<file path="src/rtl/npc_pkg.sv">
// Shared NPC core definitions: default widths and load size encodings.
package npc_pkg;

    localparam int unsigned ADDR_WIDTH = 5;
    localparam int unsigned DATA_WIDTH = 32;

    localparam logic [1:0] SZ_B = 2'd0;
    localparam logic [1:0] SZ_H = 2'd1;
    localparam logic [1:0] SZ_W = 2'd2;

endpackage

</file>
<file path="src/rtl/wb_load_align.sv">
// Load data formatter: selects byte/half/word by offset, extends by sign,
// and flags misaligned half/word accesses. Size 3 is handled as a word.
module wb_load_align
    import npc_pkg::*;
#(
    parameter int unsigned DATA_WIDTH = npc_pkg::DATA_WIDTH
) (
    input  logic [DATA_WIDTH-1:0] data,
    input  logic [1:0]            size,
    input  logic [1:0]            off,
    input  logic                  sgn,
    output logic [DATA_WIDTH-1:0] result,
    output logic                  misalign
);

    logic [7:0]  byte_sel;
    logic [15:0] half_sel;

    // Lane selection and extension for the addressed byte or half.
    always_comb begin
        byte_sel = data[{off, 3'b000} +: 8];
        half_sel = data[{off[1], 4'b0000} +: 16];
        result   = data;
        misalign = 1'b0;
        case (size)
            SZ_B: begin
                result = sgn ? {{(DATA_WIDTH-8){byte_sel[7]}}, byte_sel}
                             : {{(DATA_WIDTH-8){1'b0}}, byte_sel};
            end
            SZ_H: begin
                result   = sgn ? {{(DATA_WIDTH-16){half_sel[15]}}, half_sel}
                               : {{(DATA_WIDTH-16){1'b0}}, half_sel};
                misalign = off[0];
            end
            default: begin
                result   = data;
                misalign = (off != 2'd0);
            end
        endcase
    end

endmodule

</file>
<file path="src/rtl/wb_unit.sv">
// Writeback stage: LSU-over-EXU arbitration, registered register-file write
// port, per-register busy scoreboard and accepted-result counter.
module wb_unit
    import npc_pkg::*;
#(
    parameter int unsigned ADDR_WIDTH = npc_pkg::ADDR_WIDTH,
    parameter int unsigned DATA_WIDTH = npc_pkg::DATA_WIDTH
) (
    input  logic                  clk,
    input  logic                  rst,
    input  logic                  exu_valid,
    output logic                  exu_ready,
    input  logic [ADDR_WIDTH-1:0] exu_rd,
    input  logic [DATA_WIDTH-1:0] exu_data,
    input  logic                  lsu_valid,
    output logic                  lsu_ready,
    input  logic [ADDR_WIDTH-1:0] lsu_rd,
    input  logic [DATA_WIDTH-1:0] lsu_data,
    input  logic [1:0]            lsu_size,
    input  logic [1:0]            lsu_off,
    input  logic                  lsu_signed,
    input  logic                  iss_valid,
    input  logic [ADDR_WIDTH-1:0] iss_rd,
    input  logic [ADDR_WIDTH-1:0] q_raddr,
    output logic                  q_busy,
    output logic                  wen,
    output logic [ADDR_WIDTH-1:0] waddr,
    output logic [DATA_WIDTH-1:0] wdata,
    output logic                  err_misalign,
    output logic [31:0]           wb_count
);

    localparam int unsigned NREG = 2 ** ADDR_WIDTH;

    logic                  acc_lsu;
    logic                  acc_exu;
    logic                  accept;
    logic [ADDR_WIDTH-1:0] sel_rd;
    logic [DATA_WIDTH-1:0] sel_data;
    logic [DATA_WIDTH-1:0] load_data;
    logic                  load_mis;
    logic                  pend;
    logic [NREG-1:1]       busy_q;
    logic [NREG-1:0]       busy;

    wb_load_align #(
        .DATA_WIDTH(DATA_WIDTH)
    ) u_align (
        .data     (lsu_data),
        .size     (lsu_size),
        .off      (lsu_off),
        .sgn      (lsu_signed),
        .result   (load_data),
        .misalign (load_mis)
    );

    assign lsu_ready = !rst;
    assign exu_ready = !rst && !lsu_valid;
    assign acc_lsu   = lsu_valid && lsu_ready;
    assign acc_exu   = exu_valid && exu_ready;
    assign accept    = acc_lsu || acc_exu;

    // Select the accepted result (LSU has priority).
    always_comb begin
        sel_rd   = exu_rd;
        sel_data = exu_data;
        if (acc_lsu) begin
            sel_rd   = lsu_rd;
            sel_data = load_data;
        end
    end

    // Output register and counter; pend marks the edge that completes a write.
    always_ff @(posedge clk) begin
        if (rst) begin
            wen          <= 1'b0;
            waddr        <= '0;
            wdata        <= '0;
            err_misalign <= 1'b0;
            pend         <= 1'b0;
            wb_count     <= '0;
        end else begin
            pend         <= accept;
            err_misalign <= acc_lsu && load_mis;
            wen          <= accept && (sel_rd != '0) && !(acc_lsu && load_mis);
            if (accept) begin
                waddr    <= sel_rd;
                wdata    <= sel_data;
                wb_count <= wb_count + 32'd1;
            end
        end
    end

    // Scoreboard: set on issue, clear when the write is presented; set wins.
    always_ff @(posedge clk) begin
        if (rst) begin
            busy_q <= '0;
        end else begin
            for (int unsigned i = 1; i < NREG; i++) begin
                if (iss_valid && iss_rd == ADDR_WIDTH'(i))
                    busy_q[i] <= 1'b1;
                else if (pend && waddr == ADDR_WIDTH'(i))
                    busy_q[i] <= 1'b0;
            end
        end
    end

    assign busy   = {busy_q, 1'b0};
    assign q_busy = busy[q_raddr];

endmodule

</file>
<file path="config.mk">
export PLATFORM = asap7
export DESIGN_NAME = wb_unit
export DESIGN_NICKNAME = d
export VERILOG_FILES = /design/src/rtl/npc_pkg.sv /design/src/rtl/wb_load_align.sv /design/src/rtl/wb_unit.sv
export SDC_FILE = /design/constraint.sdc
export NUM_CORES = 1
export LEC_CHECK = 0
export BUFFER_PORTS_ARGS = -buffer_cell BUFx2_ASAP7_75t_R
export CORE_MARGIN = 2
export CORE_UTILIZATION = 50
export CORNER = BC
export CTS_CLUSTER_SIZE = 30
export DETAILED_ROUTE_END_ITERATION = 8
export PLACE_DENSITY = 0.84
export SLEW_MARGIN = 20
export SYNTH_ARGS = -nofsm -noshare
export SYNTH_HDL_FRONTEND = slang
export SYNTH_SLANG_ARGS = --single-unit
</file>
<file path="constraint.sdc">
# times in ps, capacitances in fF
create_clock -name clk -period 340 [get_ports clk]
set_input_delay 68 -clock clk [delete_from_list [all_inputs] [get_ports clk]]
set_output_delay 68 -clock clk [all_outputs]
set_load 10 [all_outputs]
</file>
---- Word level (Yosys, flattened, before mapping) ----
Cells that the tools add are included.
operators by class
  shift-type cells ........................ 2
  muxes and demuxes ....................... 70
  reduce and logical (&&, ||, !) cells .... 106
  magnitude comparators ................... 1
  add/subtract/negate cells ............... 1
  equal/unequal tests ..................... 63
operators with widths
  kind                                                                           number
  5-bit equality test (second input constant)                                    32
  32-bit 2-to-1 mux                                                              3
  5-bit by 4-bit equality test with 1-bit output (second input constant)         16
  1-bit logical AND                                                              68
  32-bit case mux with 2 select lines                                            1
  2-bit nonzero test                                                             32
  1-bit 2-to-1 mux                                                               63
  5-bit by 3-bit equality test with 1-bit output (second input constant)         8
  32-bit by 1-bit adder with 32-bit output (second input constant)               1
  32-bit by 6-bit indexed part select with 16-bit output                         1
  32-bit by 6-bit indexed part select with 8-bit output                          1
  5-bit by 2-bit equality test with 1-bit output (second input constant)         4
  5-bit by 1-bit equality test with 1-bit output (second input constant)         2
  5-bit by 6-bit less-than comparator with 1-bit output (second input constant)  1
  1-bit binary-select mux with 5-bit select                                      1
  5-bit 2-to-1 mux                                                               1
  5-bit nonzero test                                                             1
  1-bit zero test                                                                3
  2-bit by 1-bit equality test with 1-bit output (second input constant)         1
  2-bit zero test                                                                1
  1-bit case mux with 2 select lines                                             1
  1-bit logical OR                                                               1
storage, ports and cells
  input port bits ......................... 94
  flip-flop bits (word level) ............. 103
  logic and storage cells ................. 280
  output and inout port bits .............. 74

---- Logic depth before layout (Yosys ltp) ----
Gate-level depths: netlist of run 1.
  word-level depth ........................ 6
  gate-level depth with buffers ........... 9

---- By module ----
Synthesis of run 1 repeated with hierarchy kept, for this count alone.
second synthesis, totals
  cell total of the unflattened synthesis .. 772
  area, all modules ....................... 91.008 µm²
by module, submodules not included
  module         instances  area an instance (µm²)  cells an instance
  wb_unit        1          80.103                  674
  wb_load_align  1          10.906                  98

---- Worst setup path before layout of run 1 ----
OpenSTA, ideal clock, no wires.
  kind .................................... input to output
  start point ............................. input q_raddr[1]
  end point ............................... output q_busy
  data arrival time ....................... 214.7 ps
  path slack .............................. 57.3 ps
  buffers on the path ..................... 1
  cell stages on the path ................. 7
  cell sequence ........................... BUFx2 -> NAND2x1 -> OA211x2 -> OA21x2 -> OR4x1 -> AND3x1 -> AO21x1
between the ends
  cells in the longest elaborated chain, start to end .. 2
ends and longest elaborated chain
  element                                    RTL line        source
  start, declared                            wb_unit.sv:24   input logic [ADDR_WIDTH-1:0] q_raddr,
  1-bit binary-select mux with 5-bit select  wb_unit.sv:109  assign q_busy = busy[q_raddr];
  1-bit 2-to-1 mux (implied by the code)     wb_unit.sv:109
  end, declared                              wb_unit.sv:25   output logic q_busy,
No other way between the ends. The select of a mux whose other input is x is not followed.

---- Final worst setup path of run 1 ----
Same ends and word-level chain as after synthesis.

==> impl_metrics.csv, run 1 <==
group,metric,value,unit
logic_synthesis,yosysMostFrequentCell,"DFFHQNx1",
clock_tree,path_clk_slew,23,ps
floorplan,die_area,295,µm²
logic_synthesis,synth_area_leader_cell,"DFFHQNx1",
floorplan,core-area,169,µm²
global_routing,grt_pass1_vias,6410,
hold_path,hold_path_end,"waddr[0]$_SDFFE_PP0P_",
logic_synthesis,synth_flop_cell,"DFFHQNx1",
power_and_ir_drop,switchingPower,0.321,mW
floorplan,initial_core_util,51.2,%
setup_path,path_buf_inv,3,
power_and_ir_drop,intPower,0.693,mW
logic_synthesis,synth_cells,734,
drt,routed_wl,2200,µm
global_routing,grt_max_degree,58,
setup_path,crit_path_max_fanout,15,
sta,tns,0,ps
power_and_ir_drop,p_per_area,10100,mW/mm²
setup_path,r2r_setup_slack,70,ps
cells_and_area,fin_area,101,µm²
sta,worst_pin_slew,129,ps
hold_path,min_path_cells,2,
setup_path,cp_slowest_cell,"OA211x2",
sta,skew,3.75,ps
place,globalplace.congestion,0.597,
logic_synthesis,synthesis.area,86.6,µm²
setup_path,timing.rr.end,"wb_count[21]$_SDFFE_PP0P_",
clock_tree,hold_buffers,0,
setup_path,regToRegStartpoint,"wb_count[0]$_SDFFE_PP0P_",
setup_path,end_kind,"output pin",
drt,firstDrtPassIters,4,
logic_synthesis,yosysSeqAreaShare,34.7,%
place,post_dp_cell_area,99.0,µm²
logic_synthesis,syn_nets,828,
power_and_ir_drop,combPwrFrac,24.3,%
setup_path,cpLargestDelayFamily,"buffers and inverters",
global_routing,grt_usage,8.75,%
floorplan,rows,48,
hold_path,min_from,"lsu_rd[0]",
logic_synthesis,synth_area_per_cell,0.118,µm²
logic_synthesis,synth_top_area_share,34.7,%
setup_path,critPathRequiredTime,272,ps
cells_and_area,drive_gt1_share,41.3,%
power_and_ir_drop,leakage,62.1,nW
global_routing,grt_overflow,0,
setup_path,r2r_cells,7,
drt,drtIter0Drc,155,
setup_path,crit_path_frequent_cell,"BUFx2",
clock_tree,cts_inserted_buffers,9,
power_and_ir_drop,power.share.switching,31.7,%
drt,m2_length,742,µm
sta,relSlewSlack,59.8,%
logic_synthesis,synth.top_cells.by_area,"DFFHQNx1 (35%), AO21x1 (9.2%), OA211x2 (6.1%), OA21x2 (5.8%), INVx1 (5.0%)",
setup_path,start_kind,"input port",
clock_tree,ctsResizeCount,0,
clock_tree,cts_tree,"done",
run_status,status,"complete, no violations",
hold_path,hp-class,"in -> reg",
drt,routed-wl-m4,301,µm
setup_path,cpPeakStageDelay,37,ps
power_and_ir_drop,pwr-share-seq,47.5,%
drt,antenna_left,0,
cells_and_area,final_nets,969,
drt,vias,7223,
sta,fin_crit,313,ps
cells_and_area,area_delta_synth_final,16.5,%
cells_and_area,insertedDiodeCount,0,
clock_tree,clk_path_buf_depth,2,
sta,timing.final.crit_share,92.1,%
clock_tree,cts_setup_buffers,0,
logic_synthesis,synth.distinct_cells,33,
setup_path,crit_type,"in -> out",
place,portBuffers,167,
clock_tree,htree_levels,3,
clock_tree,insertion_delay,51,ps
clock_tree,root_buffer,"BUFx4",
power_and_ir_drop,p_clk_share,28.2,%
drt,wl_per_cell,2.26,µm
drt,viasPerCell,7.40,
sta,max_freq,3190,MHz
sta,hold_viol,0,
sta,rsz0062_at_grt,"false",
clock_tree,clock_sinks,103,
logic_synthesis,synth_seq_cells,103,
place,dp_hpwl,1730,µm
sta,setup_violations,0,
cells_and_area,nFillCells,883,
sta,final_max_slew_viol_count,0,
logic_synthesis,ys.warnings.count,1,
floorplan,pin_count,168,
floorplan,die_h,17.2,µm
setup_path,worst_ep_arrival_time,245,ps
power_and_ir_drop,vdd_ir_drop_max,0.00340,V
drt,drc,0,
floorplan,die_w,17.2,µm
logic_synthesis,ys_top_cells_by_count,"DFFHQNx1 (103), INVx1 (99), AO21x1 (91)",
drt,wl_m3,1000,µm
setup_path,path_cells,"BUFx2, INVx1, OA211x2, OR3x1, OAI21x1, AOI21x1, AO21x1, BUFx2",
flow_run,max_cap_violations,0,
global_routing,grt_first_pass_wirelength,3350,µm
logic_synthesis,async_flop_share,0,%
layout make-up:
cell class                 count  area (µm²)  area share, %
multi-input combinational    485        48.8           48.3
sequential                   103        30.0           29.8
timing repair buffer         177        13.0           12.9
inverter                      99        4.33           4.29
tap                           96        2.80           2.77
clock buffer                  12        1.50           1.49
clock inverter                 4       0.423          0.419
worst reg2reg max path, stage by stage, from the launching register on:
cell and delay, ps:
DFFHQNx1 52, OR4x1 35, OR4x2 39, OR5x1 46, BUFx3 24, OR3x4 39
OAI21x1 11, AND3x1 18
metrics by stage:
| step | util [%] | setup WS [ps] | power [mW] | cells | hold slack, ps |
|---|---|---|---|---|---|
| floorplan | - | 57.3 | 0.689 | 734 | 43.4 |
| global placement | 58.4 | 30.6 | 0.744 | 960 | 45.0 |
| detailed placement | 58.4 | 28.7 | 0.745 | 960 | 45.7 |
| CTS | 59.6 | 28.6 | 1.02 | 976 | 34.6 |
| global route | 59.6 | 21.5 | 1.04 | 976 | 33.2 |
| finish | 59.6 | 26.7 | 1.01 | 976 | 36.4 |
flip-flops by register name, indices dropped and copies added, names as in the netlist:
| register | flops |
|---|---|
| busy_q | 31 |
| waddr | 5 |
| wdata | 32 |
| err_misalign | 1 |
| wen | 1 |
| pend | 1 |
| wb_count | 32 |
power groups by stage:
stage                     Clock [mW]  Combinational, mW  Sequential, mW
final                          0.287              0.247           0.482
after global routing           0.302              0.255           0.483
after CTS                      0.289              0.246           0.481
after detailed placement           0              0.246           0.500
after global placement             0              0.245           0.499
after floorplan                    0              0.192           0.497
cell families (layout without fill, tap and decap cells):
group / Yosys count / after routing / synth area share [%]
xor gates and xnor gates: 10 / 10 / 1.95
DFF: 103 / 103 / 34.7
buffers and inverters: 146 / 292 / 9.05
AOI/OAI and AO/OA: 246 / 246 / 30.3
and+or+nand+nor: 229 / 229 / 24.1
per-layer routing:
| metal | vias up | track usage [%] |
|---|---|---|
| M4 | 151 | 5.09 |
| M7 | - | 0 |
| M2 | 3747 | 17.5 |
| M6 | 0 | 0 |
| M1 | 2815 | - |
| M5 | 4 | 3.80 |
| M3 | 506 | 16.5 |
worst max path at each step:
stage,startpoint,to,cells past startpoint
after global routing,q_raddr[1],q_busy,8
after detailed placement,q_raddr[1],q_busy,8
after global placement,q_raddr[1],q_busy,8
after CTS,q_raddr[1],q_busy,8
after floorplan,q_raddr[1],q_busy,7
final,q_raddr[1],q_busy,8
layout by cell type (no fill, tap or decap):
cell type  netlist  routed
DFFHQNx1       103     103
AOI211x1         4       4
AO21x1          91      91
OR2x2           13      13
AND3x1          29      29
AND4x1           4       4
AO22x1          16      16
OR5x1            6       6
OAI21x1         13      13
BUFx2           45     167
BUFx12           0       2
OR3x4            2       2
OR3x1           38      38
INVx6            0       3
BUFx3            1      10
BUFx4f           0       1
AND2x2          38      38
AND5x1           1       1
OR2x4            1       1
AO221x1          1       1
INVx1           99      99
NOR2x1          39      39
INVx3            0       1
OA211x2         45      45
AND3x2           3       3
AO32x1           8       8
OR4x2            5       5
AO222x2          7       7
OA21x2          49      49
BUFx4            0       9
XNOR2x2          4       4
XNOR2x1          6       6
AND2x4           1       1
OR4x1           11      11
NAND2x1         36      36
AOI21x1         12      12
OR3x2            2       2
No activity file was read; power rests on OpenSTA's default activity.
==> run 2, diff against run 1 <==
--- a/config.mk
+++ b/config.mk
@@ -7,11 +7,12 @@
 export LEC_CHECK = 0
 export BUFFER_PORTS_ARGS = -buffer_cell BUFx2_ASAP7_75t_R
 export CORE_MARGIN = 2
-export CORE_UTILIZATION = 50
+export CORE_UTILIZATION = 51
 export CORNER = BC
+export CTS_CLUSTER_DIAMETER = 25
 export CTS_CLUSTER_SIZE = 30
 export DETAILED_ROUTE_END_ITERATION = 8
-export PLACE_DENSITY = 0.84
+export PLACE_DENSITY = 0.86
 export SLEW_MARGIN = 20
 export SYNTH_ARGS = -nofsm -noshare
 export SYNTH_HDL_FRONTEND = slang
==> impl_metrics.csv, run 2 (synthesis gave the netlist of run 1 again) <==
group,metric,value,unit
setup_path,crit_type,"in -> out",
sta,timing.final.crit_share,92.8,%
sta,rsz0062_at_grt,"false",
floorplan,die_h,17.0,µm
clock_tree,root_buffer,"BUFx4",
global_routing,grt_pass1_vias,6561,
drt,routed_wl,2200,µm
place,dp_hpwl,1720,µm
power_and_ir_drop,power,1.04,mW
clock_tree,cts_tree,"done",
cells_and_area,final_nets,969,
clock_tree,cts_inserted_buffers,9,
hold_path,min_from,"lsu_rd[0]",
sta,skew,4.65,ps
global_routing,grt_first_pass_wirelength,3350,µm
setup_path,start_kind,"input port",
cells_and_area,insertedDiodeCount,0,
setup_path,worst_ep_arrival_time,248,ps
drt,wl_per_cell,2.26,µm
cells_and_area,reg_top3,"wb_count (32), wdata (32), busy_q (31)",
sta,max_freq,3170,MHz
drt,firstDrtPassIters,6,
drt,antenna_left,0,
global_routing,grt_overflow,0,
cells_and_area,nFillCells,876,
cells_and_area,final_cell_mix,"BUFx2 (168), DFFHQNx1 (103), INVx1 (99), AO21x1 (91), OA21x2 (49)",
sta,worst_pin_slew,113,ps
global_routing,grt_max_degree,58,
setup_path,regToRegStartpoint,"wb_count[1]$_SDFFE_PP0P_",
setup_path,timing.rr.end,"wb_count[21]$_SDFFE_PP0P_",
sta,relSlewSlack,64.8,%
sta,hold_viol,0,
power_and_ir_drop,p_clk_share,30.2,%
sta,setup_violations,0,
drt,vias,7221,
cells_and_area,area_delta_synth_final,17.2,%
clock_tree,path_clk_slew,26,ps
clock_tree,hold_buffers,0,
hold_path,hp-class,"in -> reg",
floorplan,die_w,17.0,µm
cells_and_area,drive_gt1_share,41.3,%
clock_tree,insertion_delay,51,ps
setup_path,critPathRequiredTime,272,ps
floorplan,initial_core_util,52.7,%
drt,drtIter0Drc,184,
setup_path,crit_path_max_fanout,19,
power_and_ir_drop,leakage,62.5,nW
flow_run,max_cap_violations,0,
drt,drc,0,
clock_tree,cts_setup_buffers,0,
global_routing,grt_usage,9.01,%
place,globalplace.congestion,0.590,
setup_path,r2r_setup_slack,77,ps
setup_path,end_kind,"output pin",
power_and_ir_drop,combPwrFrac,23.6,%
clock_tree,htree_levels,3,
power_and_ir_drop,intPower,0.712,mW
run_status,status,"complete, no violations",
hold_path,hold_path_end,"waddr[0]$_SDFFE_PP0P_",
floorplan,die_area,290,µm²
clock_tree,clk_path_buf_depth,2,
power_and_ir_drop,power.share.switching,31.7,%
power_and_ir_drop,p_per_area,10300,mW/mm²
hold_path,min_path_cells,2,
floorplan,core-area,164,µm²
power_and_ir_drop,pwr-share-seq,46.2,%
floorplan,rows,47,
power_and_ir_drop,switchingPower,0.331,mW
floorplan,pin_count,168,
sta,fin_crit,316,ps
sta,final_max_slew_viol_count,0,
power_and_ir_drop,vdd_ir_drop_max,0.00318,V
place,portBuffers,167,
cells_and_area,final_common_cell,"BUFx2",
drt,viasPerCell,7.41,
clock_tree,clock_sinks,103,
sta,tns,0,ps
setup_path,r2r_cells,7,
clock_tree,ctsResizeCount,0,
==> run 2: changes by cell type in the layout (fill, tap and decap cells not counted), sizes merged <==
| cell | change |
|---|---|
| INV | -2 |
| CKINVDC | +2 |
==> run 2: worst max path at each step <==
stage               cells past startpoint        from  endpoint  slack [ps]
global placement                        8  q_raddr[1]    q_busy          26
global route                            8  q_raddr[1]    q_busy          16
CTS                                     8  q_raddr[1]    q_busy          23
detailed placement                      8  q_raddr[1]    q_busy          23
finish                                  8  q_raddr[1]    q_busy          24
floorplan                               7  q_raddr[1]    q_busy          57
==> run 2: cell type report <==
| class | instances | area (µm²) | share of cell area [%] |
|---|---|---|---|
| sequential | 103 | 30.0 | 29.6 |
| timing repair buffer | 177 | 13.1 | 12.9 |
| clock inverter | 4 | 0.875 | 0.862 |
| inverter | 99 | 4.33 | 4.27 |
| clock buffer | 12 | 1.66 | 1.64 |
| tap | 94 | 2.74 | 2.70 |
| multi-input combinational | 485 | 48.8 | 48.0 |
==> run 2: metal layers <==
metal / GRT usage [%] / vias to the layer above / routed length [µm]
M7: 0 / - / 0
M6: 0 / 0 / 0
M5: 4.68 / 4 / 179
M4: 4.55 / 133 / 291
M3: 16.5 / 512 / 970
M2: 18.8 / 3757 / 762
M1: - / 2815 / -
==> run 2: power groups by stage <==
| stage | clock network, mW | registers [mW] | logic [mW] |
|---|---|---|---|
| 2_1_floorplan | 0 | 0.497 | 0.192 |
| 4_1_cts | 0.314 | 0.482 | 0.246 |
| 3_5_place_dp | 0 | 0.500 | 0.246 |
| 3_3_place_gp | 0 | 0.500 | 0.244 |
| 6_report | 0.315 | 0.482 | 0.246 |
| 5_1_grt | 0.328 | 0.483 | 0.255 |
==> run 2: critical path, stage by stage <==
cell and delay [ps]:
BUFx2 29, INVx1 32, OA211x2 37, OR3x1 23, OAI21x1 7, AOI21x1 8
AO21x1 15, BUFx2 25
==> run 2: metrics by stage <==
| stage | util (%) | hold WS, ps | cells | area (µm²) | worst slack (ps) |
|---|---|---|---|---|---|
| 2_1_floorplan | - | 43.4 | 734 | 86.6 | 57.3 |
| 3_3_place_gp | 60.2 | 44.7 | 958 | 99.0 | 26.1 |
| 3_5_place_dp | 60.2 | 46.1 | 958 | 99.0 | 23.2 |
| 4_1_cts | 61.7 | 34.2 | 974 | 102 | 23.2 |
| 5_1_grt | 61.7 | 33.4 | 974 | 102 | 15.6 |
| 6_report | 61.7 | 35.7 | 974 | 102 | 24.3 |
==> run 3, diff against run 2 <==
--- a/config.mk
+++ b/config.mk
@@ -12,6 +12,7 @@
 export CTS_CLUSTER_DIAMETER = 25
 export CTS_CLUSTER_SIZE = 30
 export DETAILED_ROUTE_END_ITERATION = 8
+export GPL_TIMING_DRIVEN = 0
 export PLACE_DENSITY = 0.86
 export SLEW_MARGIN = 20
 export SYNTH_ARGS = -nofsm -noshare
==> constraint.sdc (replaced) <==
# times in ps, capacitances in fF
create_clock -name clk -period 340 [get_ports clk]
set_input_delay 51 -clock clk [delete_from_list [all_inputs] [get_ports clk]]
set_output_delay 51 -clock clk [all_outputs]
set_load 10 [all_outputs]
==> impl_metrics.csv, run 3 (synthesis gave the netlist of run 1 again) <==
group,metric,value,unit
setup_path,worst_ep_arrival_time,228,ps
drt,m2_length,769,µm
floorplan,initial_core_util,52.7,%
hold_path,min_from,"lsu_rd[2]",
drt,wl_per_cell,2.30,µm
global_routing,grt_overflow,0,
floorplan,die_area,290,µm²
clock_tree,hold_buffers,0,
clock_tree,clock_sinks,103,
setup_path,end_kind,"output pin",
place,pre_cts_ws,65.6,ps
flow_run,max_cap_violations,0,
drt,drc,0,
sta,hold_viol,0,
place,dp_cells,989,
drt,routed-wl-m4,328,µm
drt,wl_m3,1010,µm
global_routing,grt_first_pass_wirelength,3470,µm
drt,routed_wl,2310,µm
clock_tree,root_buffer,"BUFx4",
sta,skew,3.46,ps
floorplan,rows,47,
setup_path,crit_type,"reg -> out",
drt,viasPerCell,7.36,
setup_path,crit_path_max_fanout,2,
cells_and_area,insertedDiodeCount,0,
cells_and_area,final_nets,1000,
sta,max_freq,3590,MHz
global_routing,grt_usage,9.47,%
cells_and_area,fin_area,103,µm²
cells_and_area,nFillCells,897,
sta,rsz0062_at_grt,"false",
cells_and_area,final_cells,1005,
clock_tree,insertion_delay,51,ps
setup_path,critPathLaunch,"busy_q[18]$_SDFFE_PP0P_",
place,post_dp_cell_area,101,µm²
floorplan,pin_count,168,
drt,antenna_left,0,
power_and_ir_drop,power,1.06,mW
clock_tree,cts_setup_buffers,0,
cells_and_area,drive_gt1_share,43.2,%
setup_path,cpPeakStageDelay,46,ps
global_routing,grt_pass1_vias,6692,
cells_and_area,final_common_cell,"BUFx2",
cells_and_area,final_cell_mix,"BUFx2 (206), DFFHQNx1 (103), INVx1 (99), AO21x1 (91), OA21x2 (49)",
setup_path,path_cells,"NAND2x1, OA211x2, OA21x2, OR4x1, AND3x1, AO21x1, BUFx2",
sta,final_max_slew_viol_count,0,
drt,drtIter0Drc,213,
setup_path,cp_slowest_cell,"DFFHQNx1",
place,portBuffers,161,
place,dp_hpwl,1880,µm
sta,worst_pin_slew,49.4,ps
sta,relSlewSlack,84.6,%
floorplan,die_h,17.0,µm
power_and_ir_drop,leakage,64.0,nW
clock_tree,path_clk_slew,25,ps
hold_path,hp-class,"in -> reg",
sta,setup_violations,0,
clock_tree,cts_tree,"done",
floorplan,core-area,164,µm²
sta,timing.final.crit_share,82.0,%
drt,firstDrtPassIters,4,
sta,setup_slack,61.1,ps
clock_tree,clk_path_buf_depth,2,
clock_tree,ctsResizeCount,0,
global_routing,grt_max_degree,17,
sta,fin_crit,279,ps
run_status,status,"complete, no violations",
setup_path,critPathRequiredTime,289,ps
clock_tree,cts_inserted_buffers,9,
clock_tree,htree_levels,3,
cells_and_area,area_delta_synth_final,19.3,%
power_and_ir_drop,p_per_area,10200,mW/mm²
power_and_ir_drop,vdd_ir_drop_max,0.00371,V
cells_and_area,reg_top3,"wb_count (32), wdata (32), busy_q (31)",
sta,tns,0,ps
place,globalplace.congestion,0.588,
setup_path,regToRegStartpoint,"wb_count[1]$_SDFFE_PP0P_",
drt,vias,7400,
floorplan,die_w,17.0,µm
setup_path,start_kind,"register",
-- run 3: report_power, final --
group          leakage, nW  switching (mW)  total [mW]  internal [mW]
Combinational         45.3           0.149       0.255          0.106
Sequential            16.8         0.00904       0.480          0.471
Clock                 1.90           0.161       0.321          0.160
Total                 64.0           0.319        1.06          0.737
-- run 3: area by class of cell --
cell class	instances	area [µm²]	area share, %
tap	94	2.74	2.65
clock inverter	2	0.175	0.169
multi-input combinational	485	48.8	47.2
timing repair buffer	161	11.7	11.4
clock buffer	14	2.06	1.99
buffer	47	3.51	3.40
sequential	103	30.0	29.1
inverter	99	4.33	4.19
-- run 3: metrics by stage --
step,utilization (%),hold WS (ps)
2_1_floorplan,-,43.4
3_3_place_gp,61.5,44.8
3_5_place_dp,61.5,45.5
4_1_cts,62.8,18.3
5_1_grt,62.8,16.6
6_report,62.8,19.4
-- run 3: path summary, 6_finish.rpt --
path                          endpoint  slack (ps)  depth (start not counted)
min              waddr[2]$_SDFFE_PP0P_          19                          2
max                             q_busy          61                          7
min reg2reg      wdata[7]$_SDFFE_PP0P_          47                          2
max reg2reg  wb_count[30]$_SDFFE_PP0P_          77                          7
-- run 3: metal layers --
layer  up-vias  global-route usage (%)  part of all wire, %
M6           0                       0                0.087
M7           -                       0                    0
M4         139                    4.69                   14
M2        3794                    19.5                   33
M1        2879                       -                    -
M3         584                    17.4                   44
M5           4                    5.07                  8.5
-- run 3: worst max-delay path, delay by kind of cell (launching register included) --
family / cells / cell delay (ps)
AO/OA/AOI/OAI: 3 / 59
buffers and inverters: 1 / 25
flip-flops: 1 / 46
AND/OR/NAND/NOR: 3 / 46
